File: src/rtl/pipe_ctrl.sv
// Pipeline stall/flush controller with per-stage valid shadow, flush-cause capture and stall watchdog.
// Optional per-stage stall performance counters are enabled by defining PIPE_PERF_CNT_EN.
module pipe_ctrl #(
    parameter int STAGE_NUM     = 7,
    parameter int FLUSH_SRC_NUM = 4,
    parameter logic [STAGE_NUM*FLUSH_SRC_NUM-1:0] FLUSH_MASK = {7'h0F, 7'h1F, 7'h0F, 7'h01},
    parameter int WDOG_LIMIT    = 1024,
    localparam int SRC_W = (FLUSH_SRC_NUM > 1) ? $clog2(FLUSH_SRC_NUM) : 1,
    localparam int CNT_W = $clog2(WDOG_LIMIT + 1),
    localparam int SEL_W = (STAGE_NUM > 1) ? $clog2(STAGE_NUM) : 1
) (
    input  logic                     clk,
    input  logic                     rst_n,
    input  logic [STAGE_NUM-1:0]     stall_o_vec,
    output logic [STAGE_NUM-1:0]     stall_i_vec,
    input  logic [FLUSH_SRC_NUM-1:0] flush_req,
    output logic [STAGE_NUM-1:0]     flush_i_vec,
    input  logic                     fetch_vld,
    output logic [STAGE_NUM-1:0]     stage_vld,
    output logic                     pipe_empty,
    output logic [SRC_W-1:0]         last_flush_src,
    output logic                     flush_seen,
    input  logic                     wdog_clr,
`ifdef PIPE_PERF_CNT_EN
    input  logic [SEL_W-1:0]         perf_sel,
    input  logic                     perf_clr,
    output logic [31:0]              perf_cnt,
`endif
    output logic                     wdog_timeout
);

    localparam logic [CNT_W-1:0] WDOG_MAX = CNT_W'(WDOG_LIMIT);

    logic [STAGE_NUM-1:0] busy;
    logic [STAGE_NUM-1:0] stage_vld_q, stage_vld_d;
    logic [SRC_W-1:0]     last_src_q, last_src_d;
    logic                 seen_q, seen_d;
    logic [CNT_W-1:0]     wdog_cnt_q, wdog_cnt_d;
    logic                 timeout_q, timeout_d;
    logic                 any_flush;

    always_comb begin
        logic stallAcc;
        logic flushAcc;
        stall_i_vec = '0;
        flush_i_vec = '0;
        stallAcc    = 1'b0;
        for (int k = STAGE_NUM - 1; k >= 0; k--) begin
            stall_i_vec[k] = stallAcc;
            stallAcc       = stallAcc | stall_o_vec[k];
        end
        for (int k = 0; k < STAGE_NUM; k++) begin
            flushAcc = 1'b0;
            for (int s = 0; s < FLUSH_SRC_NUM; s++) begin
                flushAcc = flushAcc | (flush_req[s] & FLUSH_MASK[s*STAGE_NUM+k]);
            end
            flush_i_vec[k] = flushAcc;
        end
    end

    assign busy      = stall_o_vec | stall_i_vec;
    assign any_flush = |flush_req;

    // Flush beats stall; an upstream stage that is itself stalling hands down a bubble.
    always_comb begin
        stage_vld_d = '0;
        if (flush_i_vec[0]) begin
            stage_vld_d[0] = 1'b0;
        end else if (busy[0]) begin
            stage_vld_d[0] = stage_vld_q[0];
        end else begin
            stage_vld_d[0] = fetch_vld;
        end
        for (int k = 1; k < STAGE_NUM; k++) begin
            if (flush_i_vec[k]) begin
                stage_vld_d[k] = 1'b0;
            end else if (busy[k]) begin
                stage_vld_d[k] = stage_vld_q[k];
            end else begin
                stage_vld_d[k] = stage_vld_q[k-1] & ~stall_o_vec[k-1];
            end
        end
    end

    always_comb begin
        last_src_d = last_src_q;
        seen_d     = seen_q;
        if (any_flush) begin
            seen_d = 1'b1;
            for (int s = 0; s < FLUSH_SRC_NUM; s++) begin
                if (flush_req[s]) begin
                    last_src_d = SRC_W'(s);
                end
            end
        end
    end

    // Timeout is raised in the same edge that brings the counter to the limit.
    always_comb begin
        wdog_cnt_d = wdog_cnt_q;
        if (!busy[0] || any_flush || wdog_clr) begin
            wdog_cnt_d = '0;
        end else if (wdog_cnt_q != WDOG_MAX) begin
            wdog_cnt_d = wdog_cnt_q + 1'b1;
        end
        if (wdog_clr) begin
            timeout_d = 1'b0;
        end else begin
            timeout_d = timeout_q | (wdog_cnt_d == WDOG_MAX);
        end
    end

    always_ff @(posedge clk or negedge rst_n) begin
        if (!rst_n) begin
            stage_vld_q <= '0;
            last_src_q  <= '0;
            seen_q      <= 1'b0;
            wdog_cnt_q  <= '0;
            timeout_q   <= 1'b0;
        end else begin
            stage_vld_q <= stage_vld_d;
            last_src_q  <= last_src_d;
            seen_q      <= seen_d;
            wdog_cnt_q  <= wdog_cnt_d;
            timeout_q   <= timeout_d;
        end
    end

    assign stage_vld      = stage_vld_q;
    assign pipe_empty     = ~|stage_vld_q;
    assign last_flush_src = last_src_q;
    assign flush_seen     = seen_q;
    assign wdog_timeout   = timeout_q;

`ifdef PIPE_PERF_CNT_EN
    logic [31:0] perf_q [STAGE_NUM];
    logic [31:0] perf_d [STAGE_NUM];

    always_comb begin
        for (int k = 0; k < STAGE_NUM; k++) begin
            perf_d[k] = perf_q[k];
            if (perf_clr) begin
                perf_d[k] = '0;
            end else if (stage_vld_q[k] && busy[k] && (perf_q[k] != 32'hFFFF_FFFF)) begin
                perf_d[k] = perf_q[k] + 32'd1;
            end
        end
    end

    always_ff @(posedge clk or negedge rst_n) begin
        if (!rst_n) begin
            for (int k = 0; k < STAGE_NUM; k++) begin
                perf_q[k] <= '0;
            end
        end else begin
            for (int k = 0; k < STAGE_NUM; k++) begin
                perf_q[k] <= perf_d[k];
            end
        end
    end

    always_comb begin
        perf_cnt = '0;
        for (int k = 0; k < STAGE_NUM; k++) begin
            if (perf_sel == SEL_W'(k)) begin
                perf_cnt = perf_q[k];
            end
        end
    end
`endif

endmodule
File: config.mk
export PLATFORM = ihp-sg13g2
export DESIGN_NAME = pipe_ctrl
export DESIGN_NICKNAME = d
export VERILOG_FILES = /design/src/rtl/pipe_ctrl.sv
export SDC_FILE = /design/constraint.sdc
export NUM_CORES = 1
export LEC_CHECK = 0
export BUFFER_PORTS_ARGS = -buffer_cell sg13g2_buf_2
export CAP_MARGIN = 20
export CELL_PAD_IN_SITES_DETAIL_PLACEMENT = 0
export CELL_PAD_IN_SITES_GLOBAL_PLACEMENT = 2
export CORE_MARGIN = 18
export CORE_UTILIZATION = 30
export CTS_BUF_LIST = sg13g2_buf_2 sg13g2_buf_4 sg13g2_buf_8
export DETAILED_ROUTE_END_ITERATION = 6
export GPL_ROUTABILITY_DRIVEN = 0
export GPL_TIMING_DRIVEN = 0
export PLACE_DENSITY = 0.73
export SLEW_MARGIN = 20
export SYNTH_ARGS = -nofsm -noshare
export SYNTH_HDL_FRONTEND = slang
export SYNTH_SLANG_ARGS = --single-unit
File: constraint.sdc
create_clock -name clk -period 1.4 [get_ports clk]
set_input_delay 0 -clock clk [delete_from_list [all_inputs] [get_ports clk]]
set_output_delay 0 -clock clk [all_outputs]
set_load 0.1 [all_outputs]
File: ihp-sg13g2_excerpts/config.mk
# Excerpt of ihp-sg13g2/config.mk
# The design's config.mk overrides what is set with ?=.
export DONT_USE_CELLS += \
sg13g2_lgcp_1 \
sg13g2_sighold \
sg13g2_slgcp_1 \
sg13g2_dfrbp_2
export IO_PLACER_V ?= Metal2
export IO_PLACER_H ?= Metal3
export MIN_ROUTING_LAYER    ?= Metal2
export MAX_ROUTING_LAYER    ?= Metal5
File: ihp-sg13g2_excerpts/tech.lef
# Excerpt of ihp-sg13g2/lef/sg13g2_tech.lef
LAYER Metal1
  TYPE ROUTING ;
  DIRECTION HORIZONTAL ;
  PITCH 0.42 ;
  WIDTH 0.16 ;
END Metal1
LAYER Metal2
  TYPE ROUTING ;
  DIRECTION VERTICAL ;
  PITCH 0.48 ;
  WIDTH 0.20 ;
END Metal2
LAYER Metal3
  TYPE ROUTING ;
  DIRECTION HORIZONTAL ;
  PITCH 0.42 ;
  WIDTH 0.20 ;
END Metal3
LAYER Metal4
  TYPE ROUTING ;
  DIRECTION VERTICAL ;
  PITCH 0.48 ;
  WIDTH 0.20 ;
END Metal4
LAYER Metal5
  TYPE ROUTING ;
  DIRECTION HORIZONTAL ;
  PITCH 0.42 ;
  WIDTH 0.20 ;
END Metal5
# Excerpt of ihp-sg13g2/lef/sg13g2_stdcell.lef
SITE CoreSite
  CLASS CORE ;
  SIZE 0.48 BY 3.78 ;
END CoreSite
File: ihp-sg13g2_excerpts/setRC.tcl
# Excerpt of ihp-sg13g2/setRC.tcl
# Resistance in kohm and capacitance in pF, per um of wire. Final timing uses extracted values instead.
set_layer_rc -layer Metal2 -resistance 2.53519E-03 -capacitance 1.69121E-04
set_layer_rc -layer Metal3 -resistance 1.54329E-03 -capacitance 1.82832E-04
set_layer_rc -layer Metal4 -resistance 6.31424E-04 -capacitance 1.66454E-04
set_layer_rc -layer Metal5 -resistance 6.84051E-04 -capacitance 8.57431E-05
set_wire_rc -signal -resistance 2.07259E-03 -capacitance 1.73072E-04
set_wire_rc -clock -resistance 2.48603E-03 -capacitance 1.44812E-04
File: ihp-sg13g2_excerpts/cells.lib
/* Parts of the Liberty data used for synthesis and timing (excerpt, values as in the source). It
   holds, for a selection of cell families, the type with the most instances after synthesis (run
   1). Some cells of the worst setup path after synthesis (run 1) are included. Delay tables are
   given for some arcs of that path, cut to the rows and columns near its slews and loads.
   Everything else is left out. */
/* ihp-sg13g2/lib/sg13g2_stdcell_typ_1p20V_25C.lib */
library (sg13g2_stdcell_typ_1p20V_25C) {
  delay_model : table_lookup;
  capacitive_load_unit (1,pf);
  leakage_power_unit : "1pW";
  time_unit : "1ns";
  voltage_unit : "1V";
  input_threshold_pct_fall : 50;
  input_threshold_pct_rise : 50;
  nom_temperature : 25;
  nom_voltage : 1.2;
  output_threshold_pct_fall : 50;
  output_threshold_pct_rise : 50;
  slew_lower_threshold_pct_fall : 20;
  slew_lower_threshold_pct_rise : 20;
  slew_upper_threshold_pct_fall : 80;
  slew_upper_threshold_pct_rise : 80;
  operating_conditions (sg13g2_stdcell_typ_1p20V_25C) {
    process : 1;
    temperature : 25;
    voltage : 1.2;
  }
  lu_table_template (TIMING_DELAY_7x7ds1) {
    variable_1 : input_net_transition;
    variable_2 : total_output_net_capacitance;
  }
  cell (sg13g2_buf_1) {
    area : 7.2576;
    cell_leakage_power : 110.317;
    pin (X) {
      direction : "output";
      function : "A";
    }
    pin (A) {
      direction : "input";
      capacitance : 0.00226339;
    }
  }
  cell (sg13g2_dfrbpq_1) {
    area : 48.9888;
    cell_leakage_power : 510.516;
    pin (Q) {
      direction : "output";
      function : "IQ";
      timing () {
        related_pin : "CLK";
        timing_sense : non_unate;
        timing_type : rising_edge;
        cell_fall (TIMING_DELAY_7x7ds1) {
          index_1 ("0.0186, 0.0966");
          index_2 ("0.039, 0.0648, 0.108");
          values ( \
            "0.243731, 0.300859, 0.396453", \
            "0.281603, 0.338701, 0.434144" \
          );
        }
      }
    }
    pin (CLK) {
      direction : "input";
      capacitance : 0.00276968;
    }
    pin (D) {
      direction : "input";
      capacitance : 0.00141962;
    }
    pin (RESET_B) {
      direction : "input";
      capacitance : 0.00508666;
    }
    ff (IQ,IQN) {
      clear : "RESET_B'";
      clocked_on : "CLK";
      next_state : "D";
    }
  }
  cell (sg13g2_nor2_1) {
    area : 7.2576;
    cell_leakage_power : 82.9235;
    pin (Y) {
      direction : "output";
      function : "!(A+B)";
    }
    pin (A) {
      direction : "input";
      capacitance : 0.00304068;
    }
    pin (B) {
      direction : "input";
      capacitance : 0.00291906;
    }
  }
  cell (sg13g2_nor4_1) {
    area : 10.8864;
    pin (Y) {
      direction : "output";
      function : "!(A+B+C+D)";
      timing () {
        related_pin : "D";
        timing_sense : negative_unate;
        timing_type : combinational;
        cell_rise (TIMING_DELAY_7x7ds1) {
          index_1 ("0.0186, 0.0966");
          index_2 ("0.039, 0.0648, 0.108");
          values ( \
            "0.524092, 0.827121, 1.33399", \
            "0.550425, 0.854404, 1.36177" \
          );
        }
      }
    }
    pin (A) {
      direction : "input";
      capacitance : 0.00298675;
    }
    pin (B) {
      direction : "input";
      capacitance : 0.003003;
    }
    pin (C) {
      direction : "input";
      capacitance : 0.00297233;
    }
    pin (D) {
      direction : "input";
      capacitance : 0.00283259;
    }
  }
  cell (sg13g2_or4_1) {
    area : 14.5152;
    pin (X) {
      direction : "output";
      function : "(A+B+C+D)";
      timing () {
        related_pin : "A";
        timing_sense : positive_unate;
        timing_type : combinational;
        cell_fall (TIMING_DELAY_7x7ds1) {
          index_1 ("0.3294, 0.6408, 1.263");
          index_2 ("0.001, 0.0234");
          values ( \
            "0.259576, 0.349301", \
            "0.297874, 0.392412", \
            "0.342544, 0.448359" \
          );
        }
      }
    }
    pin (A) {
      direction : "input";
      capacitance : 0.00258785;
    }
    pin (B) {
      direction : "input";
      capacitance : 0.00249715;
    }
    pin (C) {
      direction : "input";
      capacitance : 0.00246439;
    }
    pin (D) {
      direction : "input";
      capacitance : 0.00238229;
    }
  }
}
Word-level counts from Yosys, hierarchy flattened
Index checks and enable logic that the tools add are counted.
Cells by class
  add/sub/neg operators: 1
  equal/unequal tests: 7
  mux-type cells: 17
  bitwise operators: 24
  reduce and logical (&&, ||, !) cells: 8
Operators with widths (number)
  two-way mux 11 bit: 2
  adder 11 x 1 -> 11 bit (second input constant): 1
  equality test 11 bit (second input constant): 1
  two-way mux 1 bit: 11
  inequality test 11 bit (second input constant): 1
  OR 1 bit: 11
  inequality test 2 bit (second input constant): 5
  two-way mux 2 bit: 4
  OR 7 x 6 -> 7 bit: 1
  OR reduction 7 bit: 1
  AND 1 bit: 6
  NOT 1 bit: 6
  nonzero test 4 bit: 1
  OR reduction 4 bit: 1
  logical NOT 1 bit: 2
  logical OR 1 bit: 2
  AND reduction 2 bit: 1
Word-level totals
  bits in registers: 22

Logic depth before layout (Yosys ltp)
Gate-level depths: netlist (run 1).
  depth in word-level cells: 13
  mapped depth: 7
  depth with buffers taken out: 5

Worst setup path before layout (run 1)
Ideal clock, no wire load.
  path type: reg-to-output
  start point: register stage_vld_q[3] (netlist: stage_vld[3])
  end point: output port pipe_empty
  data arrival time: 1904 ps
  path slack: -504 ps
  cell stages (with the launch flop): 3
  path buffers: 0
  path through: dfrbpq_1 > or4_1 > nor4_1
Between the ends
  longest elaborated chain between the ends: 2
Ends and longest elaborated chain
  start, declared: line 35  | logic [STAGE_NUM-1:0] stage_vld_q, stage_vld_d;
  start signal, assigned: line 121  | stage_vld_q <= stage_vld_d;
  OR reduction 7 bit: line 130  | assign pipe_empty = ~|stage_vld_q;
  logical NOT 1 bit: line 130
  end, declared: line 20  | output logic pipe_empty,
No other way between the ends.

Worst setup path after layout (run 1)
  start point: input port flush_req[2]
  end point: register wdog_cnt_q[7]
Between the ends
  longest elaborated chain between the ends: 4
Ends and longest elaborated chain
  start, declared: line 16  | input logic [FLUSH_SRC_NUM-1:0] flush_req,
  OR reduction 4 bit: line 62  | assign any_flush = |flush_req;
  logical OR 1 bit (2 in a row): line 101  | if (!busy[0] || any_flush || wdog_clr) begin
  two-way mux 11 bit: line 101
  via wdog_cnt_d[7]: line 38  | logic [CNT_W-1:0] wdog_cnt_q, wdog_cnt_d;
  end signal, assigned: line 124  | wdog_cnt_q <= wdog_cnt_d;
  end, declared: line 38
The timed path passes the listed nets, and every way through them passes these cells.
A chain may end at the register's enable or synchronous reset.

Use of the excerpt's cells after synthesis (run 1)
Cells by type
  dfrbpq_1: number 22, area of all instances 1077.8 µm²
  nor2_1: number 15, area of all instances 108.9 µm²
  buf_1: number 9, area of all instances 65.3 µm²
  or4_1: number 3, area of all instances 43.5 µm²
  nor4_1: number 1, area of all instances 10.9 µm²
  other types (27): number 76, area of all instances 809.1 µm²
  total: number 126, area of all instances 2115.5 µm²

Cell delays on the worst setup path before layout (run 1)
Ideal clock, no wire load.
Launch
  path type: reg-to-output
  clock arrival at the launching flip-flop: 0.0000 ns
Arcs
  dfrbpq_1: timing arc CLK -> Q, transitions rise -> fall, slew at the input 0.0000 ns, fanout 4, load 0.1078 pF, arc delay 0.3871 ns, arrival at the output 0.3871 ns
  or4_1: timing arc A -> X, transitions fall -> fall, slew at the input 0.3308 ns, fanout 1, load 0.0027 pF, arc delay 0.2667 ns, arrival at the output 0.6539 ns
  nor4_1: timing arc D -> Y, transitions fall -> rise, slew at the input 0.0471 ns, fanout 1, load 0.1000 pF, arc delay 1.2502 ns, arrival at the output 1.9041 ns
At the end point
  data arrival time: 1.9041 ns
  data required time: 1.4000 ns
  path slack: -0.5041 ns

==> flow_metrics.py, run 1 <==
metrics = {
    "timing": {
        "fmax_ghz": 0.824,
        "hold_viol": 0,
        "setup_viol": 0,
        "slew_viol_final": 0,
        "clock_skew_ns": 0.00364,
        "rsz0062_at_grt": "no",
        "setup-tns-final_ns": 0,
        "drv_fanout": 0,
        "post-route-min-period_ns": 1.21,
        "relSlewSlack_pct": 90.4,
        "finalCritPeriodShare_pct": 86.7,
        "tightest_slew_ns": 0.241,
    },
    "route": {
        "dr.pass1.iters": 4,
        "metal4_length_um": 30,
        "via_per_inst": 5.60,
        "drc": 0,
        "wl_per_cell_um": 24.0,
        "drt-metal2-wl_um": 2350,
        "wirelength_um": 4350,
        "final_antenna_net_count": 0,
        "dr_wl_metal3_um": 1970,
        "drt_iter0_drc": 44,
        "vias": 1013,
    },
    "yosys": {
        "synth_top_area_share_pct": 50.9,
        "synth_most_common_cell": "dfrbpq_1",
        "synthTopCellsByArea": "dfrbpq_1 (51%), nor2_1 (5.1%), xor2_1 (4.8%), buf_1 (3.1%), nand4_1 (3.1%)",
        "netlist_area_um2": 2120,
        "yosysSeqAreaShare_pct": 50.9,
        "synth_seq_cells": 22,
        "syn_inst": 126,
        "synthFlopType": "dfrbpq_1",
        "synth_largest_area_cell": "dfrbpq_1",
        "synth_common_cells": "dfrbpq_1 (22), nor2_1 (15), buf_1 (9)",
        "synth.avg_cell_area_um2": 16.8,
        "synthDistinctLibCells": 32,
        "ys_warn_count": 1,
    },
    "finish": {
        "drive_gt1_share_pct": 28.7,
        "finalNetCount": 196,
        "n_antenna_cell": 0,
        "fill_cells": 427,
        "areaGrowthSynthToFinish_pct": 25.4,
        "multi_input_area_um2": 885,
        "final_area_um2": 2650,
        "regArea_um2": 1080,
    },
    "worst_setup_path": {
        "crit_start": "flush_req[2]",
        "crit_type": "primary input to register",
        "critical_path_required_ns": 1.47,
        "rr_startpoint": "wdog_cnt_q[0]",
        "worstPathMaxFanout": 8,
        "end_kind": "register",
        "critPathArrivalTime_ns": 1.29,
        "start_kind": "primary input",
    },
    "placed_design": {
        "dp_hpwl_um": 3470,
        "io_buffers": 37,
        "postPlaceCellArea_um2": 2520,
    },
    "grt": {
        "overflow": 0,
        "grt_pass1_vias": 1134,
        "grt_usage_pct": 4.36,
        "grt_pass1_wl_um": 6800,
        "grt_antenna_before_repair": 0,
        "grt_max_degree": 9,
    },
    "outcome": {
        "status": "completed",
    },
    "floorplanning": {
        "die_area_um2": 14400,
        "die_x_um": 120,
        "nWellTaps": 0,
        "boundaryPins": 41,
        "start_util_pct": 31.9,
        "std_cell_rows": 21,
        "core_um2": 6630,
        "die_h_um": 120,
    },
    "clock_network": {
        "cts_tree": "done",
        "h-tree-depth": 2,
        "clockRootBuffer": "buf_4",
        "clk_latency_ns": 0.19,
        "cts.reportedPaths.clkPinSlew_ns": 0.05,
        "clock_sinks": 22,
        "clockBufferDepth": 2,
        "cts_resized": 0,
        "post_cts.repair.setup_buffers": 0,
        "cts.hold.buffers_added": 3,
        "cts_buffers": 5,
    },
    "hold_path": {
        "min_from": "wdog_clr",
        "hold_class": "primary input to register",
    },
    "power_and_ir_drop": {
        "power_density_nw_per_um2": 474,
        "power_leakage_nw": 259,
        "ir_drop_uv": 3220,
    },
    "run": {
        "max_cap_violations": 0,
    },
}
==> flip-flops by register name (all words and copies together), names as in the netlist <==
name	count
wdog_cnt_q	11
stage_vld	7
last_flush_src	2
flush_seen	1
wdog_timeout	1
==> area by class of cell <==
cell class,instances,area share [%]
tie,3,0.821
timing repair buffer,46,16.1
inverter,8,1.64
sequential,22,40.6
clock inverter,2,0.410
multi-input combinational,82,33.4
clock buffer,5,2.74
buffer,13,4.24
==> worst max-delay path, cell delays in order <==
cell	delay (ns)
dlygate4sd3_1	0.36
buf_2	0.09
or3_1	0.15
buf_2	0.11
nor2_2	0.13
nand3b_1	0.11
buf_4	0.10
buf_1	0.15
nor2_1	0.09
==> cells in the final DEF, fill, tap and decap left out, types with 5 or more instances in the layout <==
cell type / n
nand2_1: 5
nor3_1: 5
buf_2: 39
nor2_1: 15
dfrbpq_1: 22
a21oi_1: 5
inv_1: 10
xor2_1: 7
buf_4: 7
buf_1: 15
nand3_1: 5
nand4_1: 6
==> report_power, final <==
group | total (mW) | switching, mW | internal, mW
Combinational | 0.131 | 0.0949 | 0.0362
Sequential | 0.845 | 0.00173 | 0.843
Clock | 0.280 | 0.144 | 0.136
==> layer usage <==
metal   GRT usage, %  vias up  part of all wire, %
Metal1             -      544                    -
Metal2          10.3      459                   54
Metal3          7.39       10                   45
Metal4        0.0663        0                 0.69
Metal5             0        -                    0
==> kinds of logic (layout without fill, tap and decap cells) <==
logic type | Yosys count | in the layout | share of synthesized area [%]
buffers and inverters | 21 | 74 | 7.38
AOI/OAI and AO/OA | 10 | 10 | 4.80
and+or+nand+nor | 60 | 60 | 27.9
DFF | 22 | 22 | 50.9
muxes | 2 | 2 | 1.80
xor gates and xnor gates | 10 | 10 | 6.86
other | 1 | 3 | 0.343
==> through the flow <==
step | utilization (%) | hold slack (ns) | setup WS, ns | power [mW] | cells
6_report | 40.0 | 0.0129 | 0.186 | 1.26 | 181
3_3_place_gp | 37.4 | 0.150 | 0.250 | 0.978 | 165
2_1_floorplan | - | 0.0527 | 0.0684 | 0.940 | 128
3_5_place_dp | 38.0 | 0.146 | 0.236 | 0.982 | 171
5_1_grt | 40.0 | 0.0155 | 0.0774 | 1.30 | 181
4_1_cts | 40.0 | 0.0113 | 0.158 | 1.27 | 181
==> final timing paths <==
kind                                  to  slack (ns)  cells after the start
min                         wdog_timeout        0.01                      3
max in group asynchronous   stage_vld[1]        0.96                      3
min reg2reg                   flush_seen        0.28                      1
max reg2reg                 wdog_timeout        0.23                      5
min in group asynchronous   stage_vld[6]        0.13                      2
max                        wdog_cnt_q[7]        0.19                      9
Power figures use the tool's default switching activity.
==> inputs of run 2 (changes only) <==
BUFFER_PORTS_ARGS = -buffer_cell sg13g2_buf_4   (was -buffer_cell sg13g2_buf_2)
==> flow_metrics.py, run 2 (synthesized netlist as in run 1, its figures left out) <==
metrics = {
    "timing": {
        "tightest_slew_ns": 0.240,
        "relSlewSlack_pct": 90.4,
        "hold_viol": 0,
        "fmax_ghz": 0.808,
        "finalCritPeriodShare_pct": 88.4,
        "drv_fanout": 0,
        "setup-tns-final_ns": 0,
        "setup_viol": 0,
        "slew_viol_final": 0,
        "clock_skew_ns": 0.00519,
        "post-route-min-period_ns": 1.24,
        "rsz0062_at_grt": "no",
    },
    "finish": {
        "drive_gt1_share_pct": 28.9,
        "final_area_um2": 2850,
        "finalNetCount": 195,
        "regArea_um2": 1080,
        "areaGrowthSynthToFinish_pct": 34.6,
        "fill_cells": 424,
        "layout_commonest_cell": "buf_4",
        "final_cell_mix": "buf_4 (44), dfrbpq_1 (22), nor2_1 (15)",
        "multi_input_area_um2": 885,
        "largest-register": "wdog_cnt_q",
        "largest_reg_flops": 11,
        "n_antenna_cell": 0,
    },
    "run": {
        "max_cap_violations": 0,
    },
    "power_and_ir_drop": {
        "ir_drop_uv": 2660,
        "power_leakage_nw": 250,
        "p_total_mw": 1.27,
        "power_density_nw_per_um2": 446,
    },
    "route": {
        "wl_per_cell_um": 25.5,
        "final_antenna_net_count": 0,
        "wirelength_um": 4590,
        "vias": 990,
        "drt_iter0_drc": 29,
        "via_per_inst": 5.50,
        "dr.pass1.iters": 4,
        "drc": 0,
    },
    "clock_network": {
        "clockBufferDepth": 2,
        "cts.reportedPaths.clkPinSlew_ns": 0.04,
        "clockRootBuffer": "buf_4",
        "h-tree-depth": 2,
        "clk_latency_ns": 0.19,
        "cts_resized": 0,
        "cts_tree": "done",
        "cts_buffers": 5,
        "clock_sinks": 22,
    },
    "floorplanning": {
        "die_area_um2": 14400,
        "nWellTaps": 0,
        "core_um2": 6630,
        "std_cell_rows": 21,
        "start_util_pct": 31.9,
        "die_x_um": 120,
        "boundaryPins": 41,
        "die_h_um": 120,
    },
    "grt": {
        "busiest_layer": "Metal2",
        "grt_max_degree": 9,
        "overflow": 0,
        "grt_antenna_before_repair": 0,
        "use_metal3_pct": 7.74,
        "metal2_usage_pct": 11.2,
        "grt_pass1_vias": 1100,
        "grt_pass1_wl_um": 7200,
        "use_metal4_pct": 0,
        "grt_usage_pct": 4.64,
    },
    "worst_setup_path": {
        "crit_type": "primary input to register",
        "critical_path_required_ns": 1.46,
        "worstPathMaxFanout": 8,
        "rr_startpoint": "wdog_cnt_q[0]",
        "start_kind": "primary input",
        "end_kind": "register",
        "critPathArrivalTime_ns": 1.30,
        "crit_start": "flush_req[2]",
    },
    "hold_path": {
        "min_from": "wdog_clr",
        "hold_class": "primary input to register",
    },
    "outcome": {
        "status": "completed",
    },
    "placed_design": {
        "io_buffers": 37,
        "postPlaceCellArea_um2": 2710,
        "dp_hpwl_um": 3670,
    },
}
## run 2: cell types whose count changed in the layout (fill, tap and decap cells not counted)
| cell | previous run | this run |
|---|---|---|
| buf_2 | 39 | 2 |
| buf_1 | 15 | 14 |
| buf_4 | 7 | 44 |
## run 2: layout make-up
class                      instances  share of cell area, %
inverter                           8                   1.53
buffer                            13                   3.95
multi-input combinational         82                   31.1
timing repair buffer              45                   21.9
sequential                        22                   37.9
tie                                3                  0.765
clock buffer                       5                   2.55
clock inverter                     2                  0.382
## run 2: through the flow
step	util, %	hold WS (ns)	worst slack, ns	cells
2_1_floorplan	-	0.0527	0.0684	128
3_3_place_gp	40.4	0.151	0.261	165
3_5_place_dp	40.9	0.163	0.248	170
4_1_cts	42.9	0.0127	0.138	180
5_1_grt	42.9	0.00954	0.0621	180
6_report	42.9	0.0179	0.162	180
## run 2: what timing repair did
item | 4_1_cts | 5_1_grt
hold buffers | 3 | 0
setup buffers | 0 | 0
hold endpoints to repair | 2 | 0
## run 2: metal layers
metal	share of wire [%]	wire [µm]
Metal3	46	2100
Metal5	0	0
Metal4	0.20	9
Metal2	54	2480
## run 2: report_power, final
group	total (mW)	internal, mW	switching, mW
registers	0.845	0.843	0.00200
clock network	0.277	0.136	0.141
logic	0.147	0.0507	0.0959
total	1.27	1.03	0.239
## run 2: worst max-delay path, stage by stage
cell           delay [ns]
dlygate4sd3_1        0.36
buf_4                0.09
or3_1                0.15
buf_2                0.11
nor2_2               0.12
nand3b_1             0.12
buf_4                0.10
buf_1                0.16
nor2_1               0.09
## run 2: path summary, 6_finish.rpt
path                            cells past startpoint  slack, ns       endpoint
worst max-delay path                                9       0.16  wdog_cnt_q[9]
worst min-delay path                                3       0.02   wdog_timeout
worst max register to register                      6       0.20   wdog_timeout
worst min register to register                      1       0.29     flush_seen
max in group asynchronous                           3       0.86  wdog_cnt_q[6]
min in group asynchronous                           2       0.23   stage_vld[1]
==> inputs of run 3 (changes only) <==
CORE_MARGIN = 20   (was 18)
CTS_BUF_LIST = sg13g2_buf_8   (was sg13g2_buf_2 sg13g2_buf_4 sg13g2_buf_8)
GPL_TIMING_DRIVEN = not set   (was 0)
==> flow_metrics.py, run 3 (synthesized netlist as in run 1, its figures left out) <==
metrics = {
    "outcome": {
        "status": "completed",
    },
    "timing": {
        "relSlewSlack_pct": 91.3,
        "post-route-min-period_ns": 1.26,
        "drv_fanout": 0,
        "finalCritPeriodShare_pct": 90.2,
        "clock_skew_ns": 0.00281,
        "setup-tns-final_ns": 0,
        "slew_viol_final": 0,
        "rsz0062_at_grt": "no",
        "hold_viol": 0,
        "setup_viol": 0,
        "fmax_ghz": 0.792,
        "tightest_slew_ns": 0.219,
    },
    "run": {
        "max_cap_violations": 0,
    },
    "route": {
        "wl_per_cell_um": 25.4,
        "final_antenna_net_count": 0,
        "wirelength_um": 4220,
        "drc": 0,
        "drt_iter0_drc": 39,
        "via_per_inst": 5.77,
        "dr.pass1.iters": 4,
        "vias": 957,
    },
    "power_and_ir_drop": {
        "power_density_nw_per_um2": 512,
        "ir_drop_uv": 4160,
        "power_leakage_nw": 258,
    },
    "finish": {
        "drive_gt1_share_pct": 28.9,
        "finalNetCount": 181,
        "largest_reg_flops": 11,
        "areaGrowthSynthToFinish_pct": 30.2,
        "final_area_um2": 2750,
        "n_antenna_cell": 0,
        "final_cell_mix": "buf_4 (37), dfrbpq_1 (22), nor2_1 (15)",
        "final_core_util_pct": 41.5,
        "largest-register": "wdog_cnt_q",
        "layout_commonest_cell": "buf_4",
    },
    "floorplanning": {
        "die_x_um": 124,
        "boundaryPins": 41,
        "die_h_um": 124,
        "start_util_pct": 31.9,
        "nWellTaps": 0,
        "std_cell_rows": 21,
        "core_um2": 6630,
        "die_area_um2": 15400,
    },
    "grt": {
        "grt_pass1_vias": 1073,
        "grt_usage_pct": 3.95,
        "grt_max_degree": 9,
        "grt_pass1_wl_um": 6700,
        "overflow": 0,
        "grt_antenna_before_repair": 0,
    },
    "clock_network": {
        "clock_sinks": 22,
        "clockRootBuffer": "buf_8",
        "h-tree-depth": 2,
        "cts_buffers": 5,
        "clk_latency_ns": 0.14,
        "cts.reportedPaths.clkPinSlew_ns": 0.03,
        "cts_resized": 0,
        "cts_tree": "done",
        "clockBufferDepth": 2,
    },
    "worst_setup_path": {
        "worstPathMaxFanout": 7,
        "critical-path-max-stage-delay_ns": 0.36,
        "critical_path_required_ns": 1.41,
        "start_kind": "primary input",
        "cp_slowest_cell": "dlygate4sd3_1",
        "critPathArrivalTime_ns": 1.28,
        "crit_chain": "dlygate4sd3_1 -> buf_4 -> or3_1 -> nor2_2 -> nand3b_1 -> buf_1 -> nor2_1",
        "cp.buffers_inverters": 3,
        "cp_top_family": "simple AND/OR/NAND/NOR gates",
        "crit_type": "primary input to register",
        "end_kind": "register",
    },
    "hold_path": {
        "hold_class": "primary input to register",
    },
    "placed_design": {
        "dp_hpwl_um": 3490,
        "io_buffers": 37,
        "postPlaceCellArea_um2": 2590,
    },
}
==> run 3: power by group <==
part | internal (mW) | switching (mW) | total (mW)
clock | 0.267 | 0.159 | 0.426
combinational | 0.0426 | 0.0932 | 0.136
sequential | 0.847 | 0.00169 | 0.848
total | 1.16 | 0.254 | 1.41
==> run 3: what timing repair did <==
action | CTS | global route
setup buffers | 0 | 2
hold buffers | 1 | 0
setup endpoints to repair | 0 | 7
endpoints found under the hold margin | 1 | 0
==> run 3: worst register-to-register path: stages (launching register included) <==
cell and delay [ns]:
dfrbpq_1 0.24, and4_1 0.31, nand4_1 0.17, xor2_1 0.12, nor2_1 0.09, a21o_1 0.12
==> run 3: path summary, 6_finish.rpt <==
path	start	to	slack (ns)	cells past startpoint
max	flush_req[2]	wdog_cnt_q[7]	0.14	7
min	flush_req[3]	last_flush_src[0]	0.04	3
max reg2reg	wdog_cnt_q[0]	wdog_timeout	0.22	5
min reg2reg	flush_seen	flush_seen	0.29	1
max in group asynchronous	rst_n	wdog_cnt_q[7]	1.04	2
min in group asynchronous	rst_n	stage_vld[4]	0.07	1
==> run 3: final cells by class <==
class,instances,area [µm²]
fill,411,3880
multi-input combinational,82,885
clock buffer,5,118
sequential,22,1080
timing repair buffer,44,597
clock inverter,2,10.9
tie,3,21.8
inverter,8,43.5
==> run 3: per-stage QoR <==
stage | cells | worst slack, ns | hold WS (ns) | power, mW
after CTS | 164 | 0.0391 | 0.0314 | 1.42
after floorplan | 128 | 0.0684 | 0.0527 | 0.940
final | 166 | 0.137 | 0.0424 | 1.41
after detailed placement | 156 | 0.244 | 0.153 | 0.990
after global placement | 156 | 0.277 | 0.145 | 0.990
after global routing | 166 | 0.0145 | 0.0501 | 1.45
==> run 3: metal layers <==
metal / up-vias / global-route usage (%) / routed length (µm)
Metal5: - / 0 / 0
Metal4: 0 / 0 / 15
Metal3: 5 / 6.53 / 1930
Metal2: 436 / 9.62 / 2280
Metal1: 516 / - / -
